This run uses the IHP SG13G2 PDK with a modified .lib file. The gates' delay, capacitance and power values were changed, so the results differ from those of the original IHP SG13G2. The other PDK files (.lef, .gds, wire RC) are unchanged.

[src/rtl/param_johnson_counter_if.sv]
`default_nettype none
// ============================================================================
// Module      : param_johnson_counter_if
// Description : Control/status bundle for param_johnson_counter. The master
//               drives the step controls and load data; the slave (the
//               counter) returns the registered state and its decodes.
// Revision    : 1.0 - initial release
// ============================================================================
interface param_johnson_counter_if #(
  parameter int WIDTH = 4
);
  localparam int PW = $clog2(2 * WIDTH);

  logic             en;
  logic             mode;
  logic             dir;
  logic             load;
  logic [WIDTH-1:0] load_val;
  logic [WIDTH-1:0] count;
  logic [WIDTH-1:0] count_bar;
  logic [PW-1:0]    phase;
  logic             legal;
  logic             wrap;

  modport master (
    output en, mode, dir, load, load_val,
    input  count, count_bar, phase, legal, wrap
  );

  modport slave (
    input  en, mode, dir, load, load_val,
    output count, count_bar, phase, legal, wrap
  );
endinterface
`default_nettype wire

[src/rtl/param_johnson_counter.sv]
`default_nettype none
// ============================================================================
// Module      : param_johnson_counter
// Description : Parametrised twisted-ring counter. Runs a WIDTH-bit Johnson
//               sequence (2*WIDTH states) or a one-hot ring sequence (WIDTH
//               states), selectable at run time, with up/down stepping,
//               count enable, synchronous parallel load, decoded phase index,
//               legality flag and a registered wrap pulse.
//               Optional macro JOHNSON_SELF_CORRECT_EN: when defined, an
//               illegal state is forced back to the current mode's seed on
//               the next edge (unless a load or mode change takes priority).
// Revision    : 1.0 - initial release
// ============================================================================
module param_johnson_counter #(
  parameter int WIDTH = 4
) (
  input  logic                  clk,
  input  logic                  rst,   // asynchronous, active-low
  param_johnson_counter_if.slave bus
);

  localparam int PW = $clog2(2 * WIDTH);

  localparam logic [WIDTH-1:0] c_JOHNSON_SEED = '0;
  localparam logic [WIDTH-1:0] c_RING_SEED    = WIDTH'(1);
  localparam logic [PW:0]      c_TWO_W        = (PW + 1)'(2 * WIDTH);
  localparam logic [PW-1:0]    c_LAST_JOHNSON = PW'(2 * WIDTH - 1);
  localparam logic [PW-1:0]    c_LAST_RING    = PW'(WIDTH - 1);

  // Registered state
  logic [WIDTH-1:0] r_count;
  logic [WIDTH-1:0] r_count_bar;
  logic             r_wrap;
  logic             r_mode_q;

  // Decode and next-state wires
  logic [WIDTH-1:0] w_inv;
  logic             w_therm_lo;
  logic             w_therm_hi;
  logic             w_onehot;
  logic             w_legal;
  logic [PW:0]      w_pop;
  logic [PW-1:0]    w_ring_idx;
  logic [PW-1:0]    w_phase;
  logic [PW-1:0]    w_last;
  logic [WIDTH-1:0] w_shift;
  logic [WIDTH-1:0] w_count_next;
  logic             w_wrap_next;

  // Legality: Johnson states are thermometer codes filled from either end
  // (x & (x+1) == 0 detects 0..01..1); ring states have exactly one bit set.
  assign w_inv      = ~r_count;
  assign w_therm_lo = ((r_count & (r_count + WIDTH'(1))) == '0);
  assign w_therm_hi = ((w_inv & (w_inv + WIDTH'(1))) == '0);
  assign w_onehot   = (r_count != '0) &&
                      ((r_count & (r_count - WIDTH'(1))) == '0);
  assign w_legal    = r_mode_q ? w_onehot : (w_therm_lo || w_therm_hi);

  // Population count and highest set-bit index feed the phase decoder
  always_comb begin
    w_pop      = '0;
    w_ring_idx = '0;
    for (int i = 0; i < WIDTH; i++) begin
      w_pop = w_pop + (PW + 1)'(r_count[i]);
      if (r_count[i]) begin
        w_ring_idx = PW'(i);
      end
    end
  end

  // Phase index: the filling half of the Johnson cycle counts ones, the
  // draining half (MSB set) counts down from 2W; illegal states report 0
  always_comb begin
    w_phase = '0;
    if (w_legal) begin
      if (r_mode_q) begin
        w_phase = w_ring_idx;
      end else if (!r_count[WIDTH-1]) begin
        w_phase = w_pop[PW-1:0];
      end else begin
        w_phase = PW'(c_TWO_W - w_pop);
      end
    end
  end

  assign w_last = r_mode_q ? c_LAST_RING : c_LAST_JOHNSON;

  // One shift step in the running mode and requested direction
  always_comb begin
    w_shift = r_count;
    case ({r_mode_q, bus.dir})
      2'b00:   w_shift = {r_count[WIDTH-2:0], ~r_count[WIDTH-1]};
      2'b01:   w_shift = {~r_count[0], r_count[WIDTH-1:1]};
      2'b10:   w_shift = {r_count[WIDTH-2:0], r_count[WIDTH-1]};
      default: w_shift = {r_count[0], r_count[WIDTH-1:1]};
    endcase
    // An empty ring would circulate zero forever; re-inject the seed bit
    if (r_mode_q && (r_count == '0)) begin
      w_shift = c_RING_SEED;
    end
  end

  // Per-edge priority: load, mode change, optional correction, step, hold.
  // Wrap fires only on a real step across the last/first phase boundary.
  always_comb begin
    w_count_next = r_count;
    w_wrap_next  = 1'b0;
    if (bus.load) begin
      w_count_next = bus.load_val;
    end else if (bus.mode != r_mode_q) begin
      w_count_next = bus.mode ? c_RING_SEED : c_JOHNSON_SEED;
`ifdef JOHNSON_SELF_CORRECT_EN
    end else if (!w_legal) begin
      w_count_next = r_mode_q ? c_RING_SEED : c_JOHNSON_SEED;
`endif
    end else if (bus.en) begin
      w_count_next = w_shift;
      w_wrap_next  = w_legal && (bus.dir ? (w_phase == '0)
                                         : (w_phase == w_last));
    end
  end

  // State registers; count_bar is loaded from the same next value as count
  always_ff @(posedge clk or negedge rst) begin
    if (!rst) begin
      r_count     <= '0;
      r_count_bar <= '1;
      r_wrap      <= 1'b0;
      r_mode_q    <= 1'b0;
    end else begin
      r_count     <= w_count_next;
      r_count_bar <= ~w_count_next;
      r_wrap      <= w_wrap_next;
      r_mode_q    <= bus.mode;
    end
  end

  assign bus.count     = r_count;
  assign bus.count_bar = r_count_bar;
  assign bus.phase     = w_phase;
  assign bus.legal     = w_legal;
  assign bus.wrap      = r_wrap;

endmodule
`default_nettype wire
[src/flat_wrapper.sv]
// flat-port wrapper written by rule: the top's interface ports become plain ports
module param_johnson_counter_flat 
#(
  parameter int WIDTH = 4
)
  (clk, rst, bus_en, bus_mode, bus_dir, bus_load, bus_load_val, bus_count, bus_count_bar, bus_phase, bus_legal, bus_wrap);
  param_johnson_counter_if #(.WIDTH(WIDTH)) bus_i ();
  input  logic clk;
  input  logic rst;
  input wire logic [$bits(bus_i.en)-1:0] bus_en;
  input wire logic [$bits(bus_i.mode)-1:0] bus_mode;
  input wire logic [$bits(bus_i.dir)-1:0] bus_dir;
  input wire logic [$bits(bus_i.load)-1:0] bus_load;
  input wire logic [$bits(bus_i.load_val)-1:0] bus_load_val;
  output wire logic [$bits(bus_i.count)-1:0] bus_count;
  output wire logic [$bits(bus_i.count_bar)-1:0] bus_count_bar;
  output wire logic [$bits(bus_i.phase)-1:0] bus_phase;
  output wire logic [$bits(bus_i.legal)-1:0] bus_legal;
  output wire logic [$bits(bus_i.wrap)-1:0] bus_wrap;
  assign bus_i.en = bus_en;
  assign bus_i.mode = bus_mode;
  assign bus_i.dir = bus_dir;
  assign bus_i.load = bus_load;
  assign bus_i.load_val = bus_load_val;
  assign bus_count = bus_i.count;
  assign bus_count_bar = bus_i.count_bar;
  assign bus_phase = bus_i.phase;
  assign bus_legal = bus_i.legal;
  assign bus_wrap = bus_i.wrap;
  param_johnson_counter #(.WIDTH(WIDTH)) u_core (.clk(clk), .rst(rst), .bus(bus_i));
endmodule
[config.mk]
export PLATFORM = ihp-sg13g2
export DESIGN_NAME = param_johnson_counter_flat
export DESIGN_NICKNAME = d
export VERILOG_FILES = /design/src/rtl/param_johnson_counter_if.sv /design/src/rtl/param_johnson_counter.sv /design/src/flat_wrapper.sv
export SDC_FILE = /design/constraint.sdc
export NUM_CORES = 1
export LEC_CHECK = 0
export BUFFER_PORTS_ARGS = -buffer_cell sg13g2_buf_4
export CAP_MARGIN = 20
export CORE_AREA = 24 24 87 90
export CTS_BUF_LIST = sg13g2_buf_4 sg13g2_buf_8
export CTS_CLUSTER_DIAMETER = 30
export DETAILED_ROUTE_END_ITERATION = 6
export DIE_AREA = 0 0 111 114
export LIB_FILES = /design/modified/sg13g2_stdcell_typ_1p20V_25C.lib
export SLEW_MARGIN = 15
export SYNTH_ARGS = -nofsm -noshare
export SYNTH_HDL_FRONTEND = slang
export SYNTH_SLANG_ARGS = --single-unit
[constraint.sdc]
create_clock -name clk -period 2.52 [get_ports clk]
set_input_delay 0.126 -clock clk [delete_from_list [all_inputs] [get_ports clk]]
set_output_delay 0.126 -clock clk [all_outputs]
set_load 0.02 [all_outputs]
[ihp-sg13g2_excerpts/config.mk]
# Excerpt of ihp-sg13g2/config.mk
# The design's config.mk overrides what is set with ?=.
export DONT_USE_CELLS += \
sg13g2_lgcp_1 \
sg13g2_sighold \
sg13g2_slgcp_1 \
sg13g2_dfrbp_2
export MIN_ROUTING_LAYER    ?= Metal2
export MAX_ROUTING_LAYER    ?= Metal5
[ihp-sg13g2_excerpts/tech.lef]
# Excerpt of ihp-sg13g2/lef/sg13g2_tech.lef
LAYER Metal2
  TYPE ROUTING ;
  DIRECTION VERTICAL ;
  PITCH 0.48 ;
  WIDTH 0.20 ;
END Metal2
LAYER Metal3
  TYPE ROUTING ;
  DIRECTION HORIZONTAL ;
  PITCH 0.42 ;
  WIDTH 0.20 ;
END Metal3
LAYER Metal4
  TYPE ROUTING ;
  DIRECTION VERTICAL ;
  PITCH 0.48 ;
  WIDTH 0.20 ;
END Metal4
LAYER Metal5
  TYPE ROUTING ;
  DIRECTION HORIZONTAL ;
  PITCH 0.42 ;
  WIDTH 0.20 ;
END Metal5
# Excerpt of ihp-sg13g2/lef/sg13g2_stdcell.lef
SITE CoreSite
  CLASS CORE ;
  SIZE 0.48 BY 3.78 ;
END CoreSite
[ihp-sg13g2_excerpts/setRC.tcl]
# Excerpt of ihp-sg13g2/setRC.tcl
# Resistance in kohm and capacitance in pF, per um of wire. Final timing uses extracted values instead.
set_layer_rc -layer Metal2 -resistance 2.53519E-03 -capacitance 1.69121E-04
set_layer_rc -layer Metal3 -resistance 1.54329E-03 -capacitance 1.82832E-04
set_layer_rc -layer Metal4 -resistance 6.31424E-04 -capacitance 1.66454E-04
set_layer_rc -layer Metal5 -resistance 6.84051E-04 -capacitance 8.57431E-05
set_wire_rc -signal -resistance 2.07259E-03 -capacitance 1.73072E-04
set_wire_rc -clock -resistance 2.48603E-03 -capacitance 1.44812E-04
[ihp-sg13g2_excerpts/modified/cells.lib]
/* modified .lib (not the original values) */
/* An excerpt, not the whole library; the values are the modified ones that the flow read. It holds,
   for a selection of cell families, the type with the most total area after synthesis of run 1.
   Some cells of the worst setup path after synthesis of run 1 are included. Delay tables are given
   for some arcs of that path, cut to the rows and columns near its slews and loads. The other
   tables are samples, cut to their first index points. Everything else is left out. */
/* /design/modified/sg13g2_stdcell_typ_1p20V_25C.lib (modified) */
library (sg13g2_stdcell_typ_1p20V_25C) {
  delay_model : table_lookup;
  capacitive_load_unit (1,pf);
  leakage_power_unit : "1pW";
  time_unit : "1ns";
  voltage_unit : "1V";
  nom_voltage : 1.2;
  power_lut_template (POWER_7x7ds1) {
    variable_1 : input_transition_time;
    variable_2 : total_output_net_capacitance;
  }
  lu_table_template (TIMING_DELAY_7x7ds1) {
    variable_1 : input_net_transition;
    variable_2 : total_output_net_capacitance;
  }
  power_lut_template (passive_POWER_7x1ds1) {
    variable_1 : input_transition_time;
  }
  cell (sg13g2_a21oi_1) {
    area : 9.072;
    cell_leakage_power : 98.4502;
    pin (Y) {
      direction : "output";
      function : "!((A1*A2)+B1)";
      max_capacitance : 0.3;
      timing () {
        related_pin : "A1";
        timing_sense : negative_unate;
        timing_type : combinational;
        cell_rise (TIMING_DELAY_7x7ds1) {
          index_1 ("0.0186, 0.0966, 0.174");
          index_2 ("0.001, 0.0234, 0.039");
          values ( \
            "0.0628597, 0.239462, 0.360106", \
            "0.0973481, 0.282957, 0.404169", \
            "0.116227, 0.319526, 0.44228" \
          );
        }
      }
    }
    pin (A1) {
      direction : "input";
      capacitance : 0.00334545;
    }
    pin (A2) {
      direction : "input";
      capacitance : 0.00338493;
    }
    pin (B1) {
      direction : "input";
      capacitance : 0.0031949;
    }
  }
  cell (sg13g2_and4_1) {
    area : 14.5152;
    cell_leakage_power : 135.199;
    pin (X) {
      direction : "output";
      function : "(A*B*C*D)";
      max_capacitance : 0.3;
      timing () {
        related_pin : "B";
        timing_sense : positive_unate;
        timing_type : combinational;
        cell_rise (TIMING_DELAY_7x7ds1) {
          index_1 ("0.3294, 0.6408, 1.263");
          index_2 ("0.001, 0.0234, 0.039");
          values ( \
            "0.258334, 0.362948, 0.417657", \
            "0.322289, 0.433993, 0.489223", \
            "0.411291, 0.539841, 0.596795" \
          );
        }
      }
    }
    pin (A) {
      direction : "input";
      capacitance : 0.00220389;
    }
    pin (B) {
      direction : "input";
      capacitance : 0.00232108;
    }
    pin (C) {
      direction : "input";
      capacitance : 0.00231681;
    }
    pin (D) {
      direction : "input";
      capacitance : 0.00232421;
    }
  }
  cell (sg13g2_buf_8) {
    area : 23.5872;
    cell_leakage_power : 387.906;
    pin (X) {
      direction : "output";
      function : "A";
      max_capacitance : 2.4;
      timing () {
        related_pin : "A";
        timing_sense : positive_unate;
        timing_type : combinational;
        cell_rise (TIMING_DELAY_7x7ds1) {
          index_1 ("0.0966, 0.174, 0.3294");
          index_2 ("0.001, 0.1872");
          values ( \
            "0.152696, 0.273343", \
            "0.19279, 0.316637", \
            "0.250766, 0.381888" \
          );
        }
      }
      internal_power () {
        related_pin : "A";
        rise_power (POWER_7x7ds1) {
          index_1 ("0.0186, 0.0966, 0.174");
          index_2 ("0.001, 0.1872");
          values ( \
            "0.0295248, 0.0329015", \
            "0.0289432, 0.0312798", \
            "0.0293066, 0.0307907" \
          );
        }
      }
    }
    pin (A) {
      direction : "input";
      capacitance : 0.00805183;
    }
  }
  cell (sg13g2_dfrbpq_1) {
    area : 48.9888;
    cell_leakage_power : 352.256;
    pin (Q) {
      direction : "output";
      function : "IQ";
      max_capacitance : 0.3;
      timing () {
        related_pin : "CLK";
        timing_sense : non_unate;
        timing_type : rising_edge;
        cell_rise (TIMING_DELAY_7x7ds1) {
          index_1 ("0.0186, 0.0966, 0.174");
          index_2 ("0.0234, 0.039, 0.0648");
          values ( \
            "0.276945, 0.33109, 0.420928", \
            "0.324627, 0.378918, 0.468307", \
            "0.356563, 0.410839, 0.500215" \
          );
        }
      }
    }
    pin (CLK) {
      direction : "input";
      capacitance : 0.00315744;
      internal_power () {
        rise_power (passive_POWER_7x1ds1) {
          index_1 ("0.0186, 0.0966");
          values ( \
            "0.00784323, 0.00756895" \
          );
        }
      }
    }
    pin (D) {
      direction : "input";
      capacitance : 0.00161837;
    }
    pin (RESET_B) {
      direction : "input";
      capacitance : 0.00579879;
    }
    ff (IQ,IQN) {
      clear : "RESET_B'";
      clocked_on : "CLK";
      next_state : "D";
    }
  }
  cell (sg13g2_inv_1) {
    area : 5.4432;
    cell_leakage_power : 40.322;
    pin (Y) {
      direction : "output";
      function : "!(A)";
      max_capacitance : 0.3;
    }
    pin (A) {
      direction : "input";
      capacitance : 0.0031542;
    }
  }
  cell (sg13g2_inv_4) {
    area : 10.8864;
    pin (Y) {
      direction : "output";
      function : "!(A)";
      max_capacitance : 1.2;
      timing () {
        related_pin : "A";
        timing_sense : negative_unate;
        timing_type : combinational;
        cell_fall (TIMING_DELAY_7x7ds1) {
          index_1 ("0.0186, 0.0966, 0.174");
          index_2 ("0.001, 0.0936, 0.156");
          values ( \
            "0.0154514, 0.0685086, 0.101596", \
            "0.0303813, 0.111793, 0.147788", \
            "0.0379372, 0.144046, 0.186549" \
          );
        }
      }
    }
    pin (A) {
      direction : "input";
      capacitance : 0.0123432;
    }
  }
  cell (sg13g2_mux2_1) {
    area : 18.144;
    cell_leakage_power : 182.291;
    pin (X) {
      direction : "output";
      function : "(!S*A0)+(S*A1)";
      max_capacitance : 0.3;
      timing () {
        related_pin : "A0";
        timing_sense : positive_unate;
        timing_type : combinational;
        cell_rise (TIMING_DELAY_7x7ds1) {
          index_1 ("0.0186, 0.0966");
          index_2 ("0.001, 0.0234");
          values ( \
            "0.136862, 0.2592", \
            "0.198384, 0.321299" \
          );
        }
      }
    }
    pin (A0) {
      direction : "input";
      capacitance : 0.0030308;
    }
    pin (A1) {
      direction : "input";
      capacitance : 0.00314422;
    }
    pin (S) {
      direction : "input";
      capacitance : 0.00550484;
    }
  }
  cell (sg13g2_nand2_1) {
    area : 7.2576;
    cell_leakage_power : 77.1833;
    pin (Y) {
      direction : "output";
      function : "!(A*B)";
      max_capacitance : 0.3;
      timing () {
        related_pin : "A";
        timing_sense : negative_unate;
        timing_type : combinational;
        cell_rise (TIMING_DELAY_7x7ds1) {
          index_1 ("0.0186, 0.0966, 0.174");
          index_2 ("0.001, 0.0234, 0.039");
          values ( \
            "0.0240811, 0.0920719, 0.137902", \
            "0.0463279, 0.137284, 0.184748", \
            "0.0574301, 0.173106, 0.22624" \
          );
        }
      }
    }
    pin (A) {
      direction : "input";
      capacitance : 0.00337654;
    }
    pin (B) {
      direction : "input";
      capacitance : 0.0034844;
    }
  }
  cell (sg13g2_nor2b_1) {
    area : 9.072;
    pin (Y) {
      direction : "output";
      function : "!(A+!B_N)";
      max_capacitance : 0.3;
      timing () {
        related_pin : "A";
        timing_sense : negative_unate;
        timing_type : combinational;
        cell_fall (TIMING_DELAY_7x7ds1) {
          index_1 ("0.0966, 0.174, 0.3294");
          index_2 ("0.001, 0.0234");
          values ( \
            "0.0762502, 0.212025", \
            "0.0964319, 0.272846", \
            "0.121704, 0.363822" \
          );
        }
      }
    }
    pin (A) {
      direction : "input";
      capacitance : 0.00371282;
    }
    pin (B_N) {
      direction : "input";
      capacitance : 0.00287773;
    }
  }
  cell (sg13g2_nor3_1) {
    area : 9.072;
    cell_leakage_power : 44.6895;
    pin (Y) {
      direction : "output";
      function : "!(A+B+C)";
      max_capacitance : 0.3;
      timing () {
        related_pin : "B";
        timing_sense : negative_unate;
        timing_type : combinational;
        cell_rise (TIMING_DELAY_7x7ds1) {
          index_1 ("0.0186, 0.0966, 0.174");
          index_2 ("0.001, 0.0234");
          values ( \
            "0.126252, 0.478192", \
            "0.170775, 0.529042", \
            "0.198989, 0.575485" \
          );
        }
      }
    }
    pin (A) {
      direction : "input";
      capacitance : 0.00382394;
    }
    pin (B) {
      direction : "input";
      capacitance : 0.00383827;
    }
    pin (C) {
      direction : "input";
      capacitance : 0.00368143;
    }
  }
  cell (sg13g2_o21ai_1) {
    area : 9.072;
    cell_leakage_power : 119.042;
    pin (Y) {
      direction : "output";
      function : "!((A1+A2)*B1)";
      max_capacitance : 0.3;
      timing () {
        related_pin : "A1";
        timing_sense : negative_unate;
        timing_type : combinational;
        cell_rise (TIMING_DELAY_7x7ds1) {
          index_1 ("0.0186, 0.0966");
          index_2 ("0.001, 0.0234, 0.039");
          values ( \
            "0.090236, 0.301896, 0.446828", \
            "0.12872, 0.345643, 0.490957" \
          );
        }
      }
      internal_power () {
        related_pin : "B1";
        rise_power (POWER_7x7ds1) {
          index_1 ("0.0186, 0.0966, 0.174");
          index_2 ("0.001, 0.0234");
          values ( \
            "0.001519, 0.00197964", \
            "0.00138144, 0.00176794", \
            "0.00151444, 0.00163819" \
          );
        }
      }
    }
    pin (A1) {
      direction : "input";
      capacitance : 0.00354013;
    }
    pin (A2) {
      direction : "input";
      capacitance : 0.00350763;
    }
    pin (B1) {
      direction : "input";
      capacitance : 0.00337011;
    }
  }
  cell (sg13g2_or3_1) {
    area : 12.7008;
    cell_leakage_power : 80.4692;
    pin (X) {
      direction : "output";
      function : "(A+B+C)";
      max_capacitance : 0.3;
      timing () {
        related_pin : "A";
        timing_sense : positive_unate;
        timing_type : combinational;
        cell_rise (TIMING_DELAY_7x7ds1) {
          index_1 ("0.0186, 0.0966");
          index_2 ("0.001, 0.0234");
          values ( \
            "0.0684298, 0.140129", \
            "0.111769, 0.183886" \
          );
        }
      }
    }
    pin (A) {
      direction : "input";
      capacitance : 0.00277583;
    }
    pin (B) {
      direction : "input";
      capacitance : 0.00270456;
    }
    pin (C) {
      direction : "input";
      capacitance : 0.0025713;
    }
  }
  cell (sg13g2_xnor2_1) {
    area : 14.5152;
    cell_leakage_power : 105.174;
    pin (Y) {
      direction : "output";
      function : "!(A^B)";
      max_capacitance : 0.3;
      timing () {
        related_pin : "A";
        timing_sense : non_unate;
        timing_type : combinational;
        cell_rise (TIMING_DELAY_7x7ds1) {
          index_1 ("0.0186, 0.0966, 0.174");
          index_2 ("0.001, 0.0234");
          values ( \
            "0.0913854, 0.313177", \
            "0.137656, 0.367219", \
            "0.166399, 0.413897" \
          );
        }
      }
    }
    pin (A) {
      direction : "input";
      capacitance : 0.00697102;
    }
    pin (B) {
      direction : "input";
      capacitance : 0.0063095;
    }
  }
}
(results with the modified .lib)
# Use of the excerpt's cells after synthesis of run 1
# synth_cells_by_type
cell	n	area_um2
dfrbpq_1	10	489.9
o21ai_1	14	127.0
buf_8	5	117.9
nand2_1	12	87.1
nor3_1	7	63.5
inv_1	9	49.0
a21oi_1	5	45.4
mux2_1	2	36.3
nor2b_1	4	36.3
and4_1	2	29.0
xnor2_1	2	29.0
or3_1	1	12.7
inv_4	1	10.9
other types (13)	25	273.9
all cells	99	1407.9

# Worst setup path after synthesis of run 1, arc by arc
# OpenSTA, ideal clock, no wires.
# synth_path_start
path_type	register to register
launch_clock_arrival_ns	0.0000
# synth_path_arcs
cell	arc	edge_in_out	input_slew_ns	fanout	output_load_pF	arc_delay_ns	out_arrival_ns
dfrbpq_1	CLK to Q	rise to rise	0.0000	3	0.0320	0.2954	0.2954
buf_8	A to X	rise to rise	0.1719	10	0.0471	0.2224	0.5178
inv_4	A to Y	rise to fall	0.0702	7	0.0242	0.0433	0.5610
nor3_1	B to Y	fall to rise	0.0314	1	0.0038	0.1778	0.7388
nor2b_1	A to Y	rise to fall	0.1578	1	0.0034	0.1105	0.8494
o21ai_1	A1 to Y	fall to rise	0.0766	2	0.0224	0.3243	1.1737
and4_1	B to X	rise to rise	0.3408	1	0.0016	0.2635	1.4372
# synth_capture
arrival_time_ns	1.4372
required_ns	2.3640
path_slack_ns	0.9268

(results with the modified .lib)
==> flow_summary.yaml, run 1 <==
worst_setup_path:
  critPathLaunchType: "flop"
  worstSetupPathType: "reg2out"
  r2r_slack_ns: 0.73
  rr_startpoint: "u_core.bus.count[3]"
  rr_worst_depth: 7
  cp.arrival_ns: 1.95
  crit_required_ns: 2.39
  regToRegEndpoint: "u_core.bus.wrap"
  crit_path_end_kind: "output port"
  critical_path.max_fanout: 7
grt:
  grt-ovfl-total: 0
  grt_pass1_wl_mm: 4.69
  grt_pass1_vias: 783
  grt_max_degree: 9
  grt_use_total_pct: 3.31
  antenna_found_initial: 0
worst_hold_path:
  min_to: "u_core.bus.count[2]"
  whs_path_depth: 3
  worstHoldStart: "bus_load_val[2]"
  holdCritPathClass: "in2reg"
floorplan:
  core_region_area_um2: 3800
  die_h_um: 114
  nWellTaps: 0
  pin_count: 23
  dieWidth_um: 111
  dieArea_um2: 12700
  initial_core_util_pct: 37.0
  fp-row-count: 16
yosys:
  synthCells: 99
  ys_seq_area_share_pct: 34.8
  ys_types: 26
  syn-num-nets: 109
  synth.top_cell.area_share_pct: 34.8
  syn_area_per_cell_um2: 14.2
  ys_ff_latch: 10
  synth.top_cells.by_area: "dfrbpq_1 (35%), o21ai_1 (9.0%), buf_8 (8.4%)"
  syn_area_um2: 1410
  yosysWarnings: 1
  yosysTopAreaCell: "dfrbpq_1"
route:
  dr_wl_metal4_um: 1
  wl_metal3_mm: 1.26
  ant_nets: 0
  metal2_length_mm: 1.64
  drc_errors: 0
  vias: 704
  detail_route.first_pass.iterations: 4
  vias_per_cell: 5.50
  wirelength_mm: 2.90
  drt-initial-drc-count: 48
  wl_per_cell_um: 22.6
cells_and_area:
  final_area_um2: 1720
  final_core_util_pct: 45.3
  syn_to_final_growth_pct: 22.3
  fillers: 243
  drive_gt1_share_pct: 22.7
  layout.nets: 140
  n_antenna_cell: 0
clock_tree:
  cts-root-buf: "buf_4"
  cts_tree: "done"
  cts_made_buffers: 3
  clkSinkCount: 10
  cts_htree_levels: 1
  cts_post_setup_buffers_inserted: 0
  clkTransAtPathRegs_ns: 0.06
  insertion_delay_ns: 0.28
  clock_path_buffers: 2
flow_run:
  drv_cap: 0
sta:
  setup_viol: 0
  finalCriticalPeriod_ns: 2.07
  setup_tns_ns: 0
  final-max-slew-violation-count: 0
  fanout_violations: 0
  period_share_pct: 82.3
  fmax_mhz: 482
  max-slew-margin-rel_pct: 86.6
  rsz0062_at_grt: "no"
  hold_violations: 0
  fin_skew_ns: 0.00126
  tightest_slew_ns: 0.335
placement:
  place_congestion: 0.491
  placed_area_um2: 1660
  numPortBuffers: 22
  dpl.hpwl_mm: 2.48
power_and_ir_drop:
  ir_worst_vdd_mv: 3.23
  power.leakage_uw: 0.0919
  power_density_nw_per_um2: 201
  power_uw: 347
run_status:
  status: "finished, final reports clean"
==> registers in the layout, summed over array words and instances (netlist names) <==
| register | cells |
|---|---|
| u_core.bus.count_bar | 4 |
| u_core.r_mode_q | 1 |
| u_core.bus.wrap | 1 |
| u_core.bus.count | 4 |
==> power breakdown <==
part | switching [µW] | total (µW) | internal, µW
clock | 32.2 | 67.1 | 34.8
combinational | 65.9 | 110 | 44.4
sequential | 9.34 | 169 | 160
total | 107 | 347 | 239
==> cell type report <==
| type | count | area, µm² | area share, % |
|---|---|---|---|
| clock buffers | 3 | 43.5 | 2.53 |
| inverters | 10 | 59.9 | 3.48 |
| multi-input cells | 72 | 719 | 41.7 |
| flip-flops and latches | 10 | 490 | 28.5 |
| repair buffers | 33 | 410 | 23.8 |
==> worst max-delay path, stage by stage (launching register included) <==
cell and delay, ns:
dfrbpq_1 0.32, buf_1 0.39, inv_4 0.09, nor3_1 0.23
nor2b_1 0.13, o21ai_1 0.23, buf_4 0.28
==> synthesized netlist by cell type, drive strengths merged <==
cell type	n
o21ai	14
nand2	12
dfrbpq	10
inv	10
buf	7
nor3	7
a21oi	5
nand2b	5
nor2	5
nor2b	4
a21o	3
a22oi	2
and4	2
mux2	2
nand3	2
xnor2	2
xor2	2
a221oi	1
and3	1
nor4	1
or2	1
or3	1
==> stage by stage <==
step           hold WS, ns  setup WS [ns]  std cells
2_1_floorplan        0.166          0.927         99
3_3_place_gp         0.298          0.764        124
3_5_place_dp         0.294          0.782        124
4_1_cts             0.0889          0.447        128
5_1_grt             0.0915          0.197        128
6_report            0.0863          0.447        128
==> metal layers <==
metal / GRT usage (%) / vias up / share of wire (%)
Metal1: - / 398 / -
Metal4: 0 / 0 / 0.034
Metal5: 0 / - / 0
Metal2: 8.48 / 304 / 56
Metal3: 5.20 / 2 / 43
==> placed cells by master (no fill, tap or decap), drive strengths merged <==
master,n
a21oi,5
nor2,5
and4,2
dfrbpq,10
a22oi,2
or3,1
buf,35
nor3,7
dlygate4sd3,1
xor2,2
nand2b,5
inv,10
nand3,2
a21o,3
o21ai,14
nor4,1
nor2b,4
mux2,2
xnor2,2
a221oi,1
nand2,12
or2,1
and3,1
==> worst max path at each step <==
stage,from,end,cells after the start
5_1_grt,u_core.bus.count[1],bus_legal,6
2_1_floorplan,u_core.bus.count[1],u_core.bus.wrap,6
6_report,u_core.bus.count[1],bus_legal,6
3_5_place_dp,u_core.bus.count[1],bus_legal,6
3_3_place_gp,u_core.bus.count[1],bus_legal,6
4_1_cts,u_core.bus.count[1],bus_legal,6
==> logic make-up (layout without fill, tap and decap cells) <==
family	after synthesis	after routing	share of synthesized area (%)
flip-flops	10	10	34.8
AO/OA/AOI/OAI	25	25	17.5
buffers and inverters	17	46	14.2
AND/OR/NAND/NOR	41	41	26.8
XOR/XNOR	4	4	4.12
multiplexers	2	2	2.58
==> repair_timing <==
item / in CTS / in global routing
endpoints found under the hold margin: 1 / 0
gates resized for setup: 0 / 0
hold buffers: 1 / 0
(Power assumes the default switching activity.)
==> run 2: changes to the inputs <==
clock period = 2 ns   (was 2.52 ns; I/O delays follow)
(results with the modified .lib)
==> run 2 against run 1 <==
  * Sequential share of layout area fell by 0.71 points
  * Sequential cell count unchanged
  * Routed wire length up 4.1%
  * Via count rose by 6.4%
  * Global-route usage grew 0.099 points
  * Critical path type unchanged
  * First-iteration DRC count grew 4.2%
  * Cell count is 2.3% higher
  * Register-to-register slack lost 0.36 ns
  * Worst setup slack got worse by 0.28 ns
  * Largest cell class unchanged
  * Non-clock buffer count up 3
==> flow_summary.yaml, run 2 (synthesis gave the netlist of run 1 again) <==
sta:
  final-max-slew-violation-count: 0
  tightest_slew_ns: 0.296
  rsz0062_at_grt: "no"
  fmax_mhz: 546
  max-slew-margin-rel_pct: 88.2
  setup_viol: 0
  fin_skew_ns: 0.00175
  finalCriticalPeriod_ns: 1.83
  period_share_pct: 91.6
  fanout_violations: 0
  hold_violations: 0
  setup_tns_ns: 0
floorplan:
  nWellTaps: 0
  dieArea_um2: 12700
  core_region_area_um2: 3800
  die_h_um: 114
  dieWidth_um: 111
  fp-row-count: 16
  pin_count: 23
  initial_core_util_pct: 37.0
route:
  vias_per_cell: 5.72
  vias: 749
  wl_metal3_mm: 1.29
  ant_nets: 0
  dr_wl_metal4_um: 14
  wirelength_mm: 3.02
  wl_per_cell_um: 23.0
  highest_layer: "Metal4"
  drt-initial-drc-count: 50
  metal2_length_mm: 1.71
  detail_route.first_pass.iterations: 4
  drc_errors: 0
cells_and_area:
  layout.nets: 143
  final_core_util_pct: 46.6
  drive_gt1_share_pct: 26.0
  seqCellArea_um2: 492
  layout_common_cells: "buf_4 (25), o21ai_1 (14), nand2_1 (12)"
  mostFrequentLayoutCell: "buf_4"
  n_antenna_cell: 0
  multi_input_area_um2: 726
  fillers: 248
  syn_to_final_growth_pct: 25.9
grt:
  antenna_found_initial: 0
  grt_use_total_pct: 3.41
  grt-ovfl-total: 0
  grt_max_degree: 9
  grt_pass1_vias: 809
  grt_pass1_wl_mm: 4.82
worst_setup_path:
  cp.arrival_ns: 1.73
  critical_path.max_fanout: 8
  cpPeakStageDelay_ns: 0.36
  path_cells: "buf_1, xnor2_1, nor3_1, o21ai_1, o21ai_1, buf_4"
  critPathTopFamily: "buffers and inverters"
  crit_path_end_kind: "output port"
  worstSetupPathType: "reg2out"
  critPathLaunchType: "flop"
  cp_slowest_cell: "dfrbpq_1"
  cp_common_cell: "o21ai_1"
  crit_required_ns: 1.90
  path_buf_inv: 2
placement:
  place_congestion: 0.499
  dpl.hpwl_mm: 2.50
  numPortBuffers: 22
clock_tree:
  clkSinkCount: 10
  cts_tree: "done"
  cts_made_buffers: 3
  clock_path_buffers: 2
  clkTransAtPathRegs_ns: 0.07
  cts-root-buf: "buf_4"
  insertion_delay_ns: 0.28
  cts_htree_levels: 1
flow_run:
  drv_cap: 0
power_and_ir_drop:
  power_density_nw_per_um2: 251
  power.leakage_uw: 0.0897
  power_uw: 445
  ir_worst_vdd_mv: 2.42
worst_hold_path:
  holdCritPathClass: "in2reg"
run_status:
  status: "finished, final reports clean"
[run 2: cell count changes in the layout (fill, tap and decap cells not counted), sizes merged]
| cell | previous run | this run |
|---|---|---|
| buf | 35 | 38 |
[run 2: through the flow]
| stage | hold slack, ns | cells | cell area, µm² | setup WS, ns |
|---|---|---|---|---|
| floorplan | 0.140 | 99 | 1410 | 0.407 |
| CTS | 0.0520 | 130 | 1740 | 0.0631 |
| global route | 0.0488 | 131 | 1770 | 0.0329 |
| global placement | 0.264 | 126 | 1680 | 0.387 |
| finish | 0.0520 | 131 | 1770 | 0.168 |
| detailed placement | 0.263 | 126 | 1680 | 0.374 |
[run 2: layout make-up]
class | count | share of cell area, %
multi-input combinational | 72 | 40.9
sequential | 10 | 27.7
timing repair buffer | 36 | 25.5
inverter | 10 | 3.38
clock buffer | 3 | 2.46
[run 2: metal layers]
layer   GRT usage [%]  vias up
Metal5              0        -
Metal1              -      407
Metal4              0        0
Metal3           5.34        5
Metal2           8.75      337
[run 2: path summary, 6_finish.rpt]
path | start | endpoint | slack [ns] | cells past startpoint
max in group asynchronous | rst | u_core.bus.count[3] | 1.47 | 2
worst min-delay path | bus_load_val[2] | u_core.bus.count[2] | 0.05 | 3
worst max-delay path | u_core.bus.count[0] | bus_phase[0] | 0.17 | 6
worst max register to register | u_core.bus.count[2] | u_core.bus.wrap | 0.37 | 6
worst min register to register | u_core.r_mode_q | u_core.bus.wrap | 0.65 | 2
min in group asynchronous | rst | u_core.bus.count_bar[1] | 0.10 | 1
[run 2: what timing repair did]
action                                  CTS  global route
gates resized for setup                   0             5
setup buffers                             0             1
hold buffers                              1             0
endpoints found under the setup margin    0             1
hold endpoints to repair                  1             0
[run 2: power by group]
part	switching (µW)	internal (µW)	total, µW
sequential	12.6	202	214
clock	42.8	43.9	86.7
combinational	83.9	59.4	143
total	139	305	445
[run 2: tightest hold or removal path, delay by kind of cell]
| family | cells | cell delay [ns] |
|---|---|---|
| buf+inv | 1 | 0.09 |
| simple gates | 1 | 0.04 |
| compound gates | 1 | 0.06 |
==> run 3: changes to the inputs <==
--- a/config.mk
+++ b/config.mk
@@ -8,3 +8,3 @@
 export BUFFER_PORTS_ARGS = -buffer_cell sg13g2_buf_4
-export CAP_MARGIN = 20
+export CAP_MARGIN = 25
 export CORE_AREA = 24 24 87 90
==> constraint.sdc (replaced) <==
create_clock -name clk -period 2 [get_ports clk]
set_input_delay 0.2 -clock clk [delete_from_list [all_inputs] [get_ports clk]]
set_output_delay 0.2 -clock clk [all_outputs]
set_load 0.02 [all_outputs]
(results with the modified .lib)
==> run 3 against run 2 <==
  * Clock power down 1%
  * Hold slack better by 0.018 ns
  * Critical endpoint is now bus_legal
  * Fmax down 4.5%
  * Via count down 1.9%
  * Largest power group unchanged
==> flow_summary.yaml, run 3 (synthesis gave the netlist of run 1 again) <==
run_status:
  status: "finished, final reports clean"
grt:
  grt_pass1_wl_mm: 4.72
  grt_use_total_pct: 3.37
  grt-ovfl-total: 0
  grt_max_degree: 9
  grt_pass1_vias: 783
  antenna_found_initial: 0
sta:
  period_share_pct: 95.9
  setup_tns_ns: 0
  fanout_violations: 0
  finalCriticalPeriod_ns: 1.92
  hold_violations: 0
  rsz0062_at_grt: "no"
  setup_viol: 0
  tightest_slew_ns: 0.288
  fin_skew_ns: 0.00226
  fmax_mhz: 521
  max-slew-margin-rel_pct: 88.5
  final-max-slew-violation-count: 0
route:
  detail_route.first_pass.iterations: 4
  ant_nets: 0
  vias_per_cell: 5.79
  drt-initial-drc-count: 60
  wl_per_cell_um: 23.4
  metal2_length_mm: 1.64
  drc_errors: 0
  vias: 735
  wl_metal3_mm: 1.27
  dr_wl_metal4_um: 63
  wirelength_mm: 2.98
floorplan:
  dieWidth_um: 111
  dieArea_um2: 12700
  die_h_um: 114
  fp-row-count: 16
  initial_core_util_pct: 37.0
  pin_count: 23
  core_region_area_um2: 3800
  nWellTaps: 0
flow_run:
  drv_cap: 0
worst_setup_path:
  crit_path_end_kind: "output port"
  crit_required_ns: 1.80
  worstSetupPathType: "reg2out"
  cp.depth: 6
  cp.arrival_ns: 1.72
  cp_slowest_cell: "dfrbpq_1"
  cpPeakStageDelay_ns: 0.33
  rr_worst_depth: 6
  critPathTopFamily: "buffers and inverters"
  rr_startpoint: "u_core.bus.count[0]"
  critPathLaunchType: "flop"
  path_cells: "buf_8, inv_1, nor3_1, nor2b_1, o21ai_1, buf_4"
  path_buf_inv: 3
  critical_path.max_fanout: 8
  regToRegEndpoint: "u_core.bus.count_bar[3]"
  r2r_slack_ns: 0.33
power_and_ir_drop:
  p_comb_share_pct: 32.0
  power.leakage_uw: 0.0918
  p_seq_share_pct: 48.6
  clkPwrFrac_pct: 19.4
  p_int_uw: 304
  power_density_nw_per_um2: 254
  power.share.switching_pct: 31.1
  ir_worst_vdd_mv: 0.718
  p_sw_uw: 138
worst_hold_path:
  whs_path_depth: 1
  min_to: "u_core.r_mode_q"
  holdCritPathClass: "in2reg"
  worstHoldStart: "bus_mode"
cells_and_area:
  mostFrequentLayoutCell: "buf_4"
  layout_common_cells: "buf_4 (25), o21ai_1 (14), nand2_1 (12)"
  layout.nets: 139
  n_antenna_cell: 0
  drive_gt1_share_pct: 24.4
  syn_to_final_growth_pct: 23.5
  final_cells: 127
placement:
  dp_cells: 124
  place_congestion: 0.493
  numPortBuffers: 22
  dpl.hpwl_mm: 2.47
clock_tree:
  postCtsHoldBufs: 0
  cts-root-buf: "buf_4"
  cts_made_buffers: 3
  clkSinkCount: 10
  cts_htree_levels: 1
  insertion_delay_ns: 0.29
  clkTransAtPathRegs_ns: 0.06
  cts_tree: "done"
  clock_path_buffers: 2
-- run 3: cell count changes in the layout (fill, tap and decap cells not counted), sizes merged --
cell	change
dlygate4sd3	-1
buf	-3
-- run 3: worst register-to-register path, stage by stage (launching register included) --
cell and delay (ns):
dfrbpq_1 0.35, buf_1 0.34, xor2_1 0.21, mux2_1 0.26, nand2_1 0.06, o21ai_1 0.08
o21ai_1 0.18
-- run 3: worst max path at each step --
stage,from,end,slack [ns]
floorplan,u_core.bus.count[1],u_core.bus.wrap,0.41
global placement,u_core.bus.count[0],u_core.bus.count_bar[3],0.32
detailed placement,u_core.r_mode_q,bus_legal,0.24
CTS,u_core.r_mode_q,bus_legal,0.02
global route,u_core.r_mode_q,bus_legal,0.0004
finish,u_core.r_mode_q,bus_legal,0.08
-- run 3: metrics by stage --
step / setup WS, ns / utilization [%] / total power [µW] / hold slack, ns / instance area, µm²
6_report: 0.0819 / 45.7 / 442 / 0.0703 / 1740
5_1_grt: 0.000384 / 45.7 / 471 / 0.0509 / 1740
4_1_cts: 0.0163 / 44.9 / 442 / 0.0627 / 1710
3_5_place_dp: 0.242 / 43.7 / 356 / 0.371 / 1660
3_3_place_gp: 0.324 / 43.7 / 354 / 0.370 / 1660
2_1_floorplan: 0.407 / - / 309 / 0.240 / 1410
-- run 3: power by group through the flow --
| stage | clock [µW] | sequential, µW | combinational (µW) |
|---|---|---|---|
| after floorplan | 0 | 216 | 93.0 |
| after global placement | 0 | 217 | 137 |
| after detailed placement | 0 | 217 | 139 |
| after CTS | 88.2 | 214 | 140 |
| after global routing | 97.8 | 216 | 156 |
| final | 85.7 | 215 | 141 |
-- run 3: area by class of cell --
type                    count  area (µm²)
clock buffers               3        43.5
inverters                  10        59.9
fillers                   245        2060
multi-input cells          72         719
flip-flops and latches     10         490
repair buffers             32         426
-- run 3: routing by layer --
| metal | global-route usage, % | vias up | part of all wire, % |
|---|---|---|---|
| Metal3 | 5.26 | 17 | 43 |
| Metal1 | - | 399 | - |
| Metal5 | 0 | - | 0 |
| Metal4 | 0 | 0 | 2.1 |
| Metal2 | 8.68 | 319 | 55 |
-- run 3: repair_timing --
action / in CTS / in global routing
endpoints found under the setup margin: 2 / 2
resized for setup: 2 / 4
setup buffers: 0 / 0
pin swaps: 0 / 0
gates cloned: 0 / 0
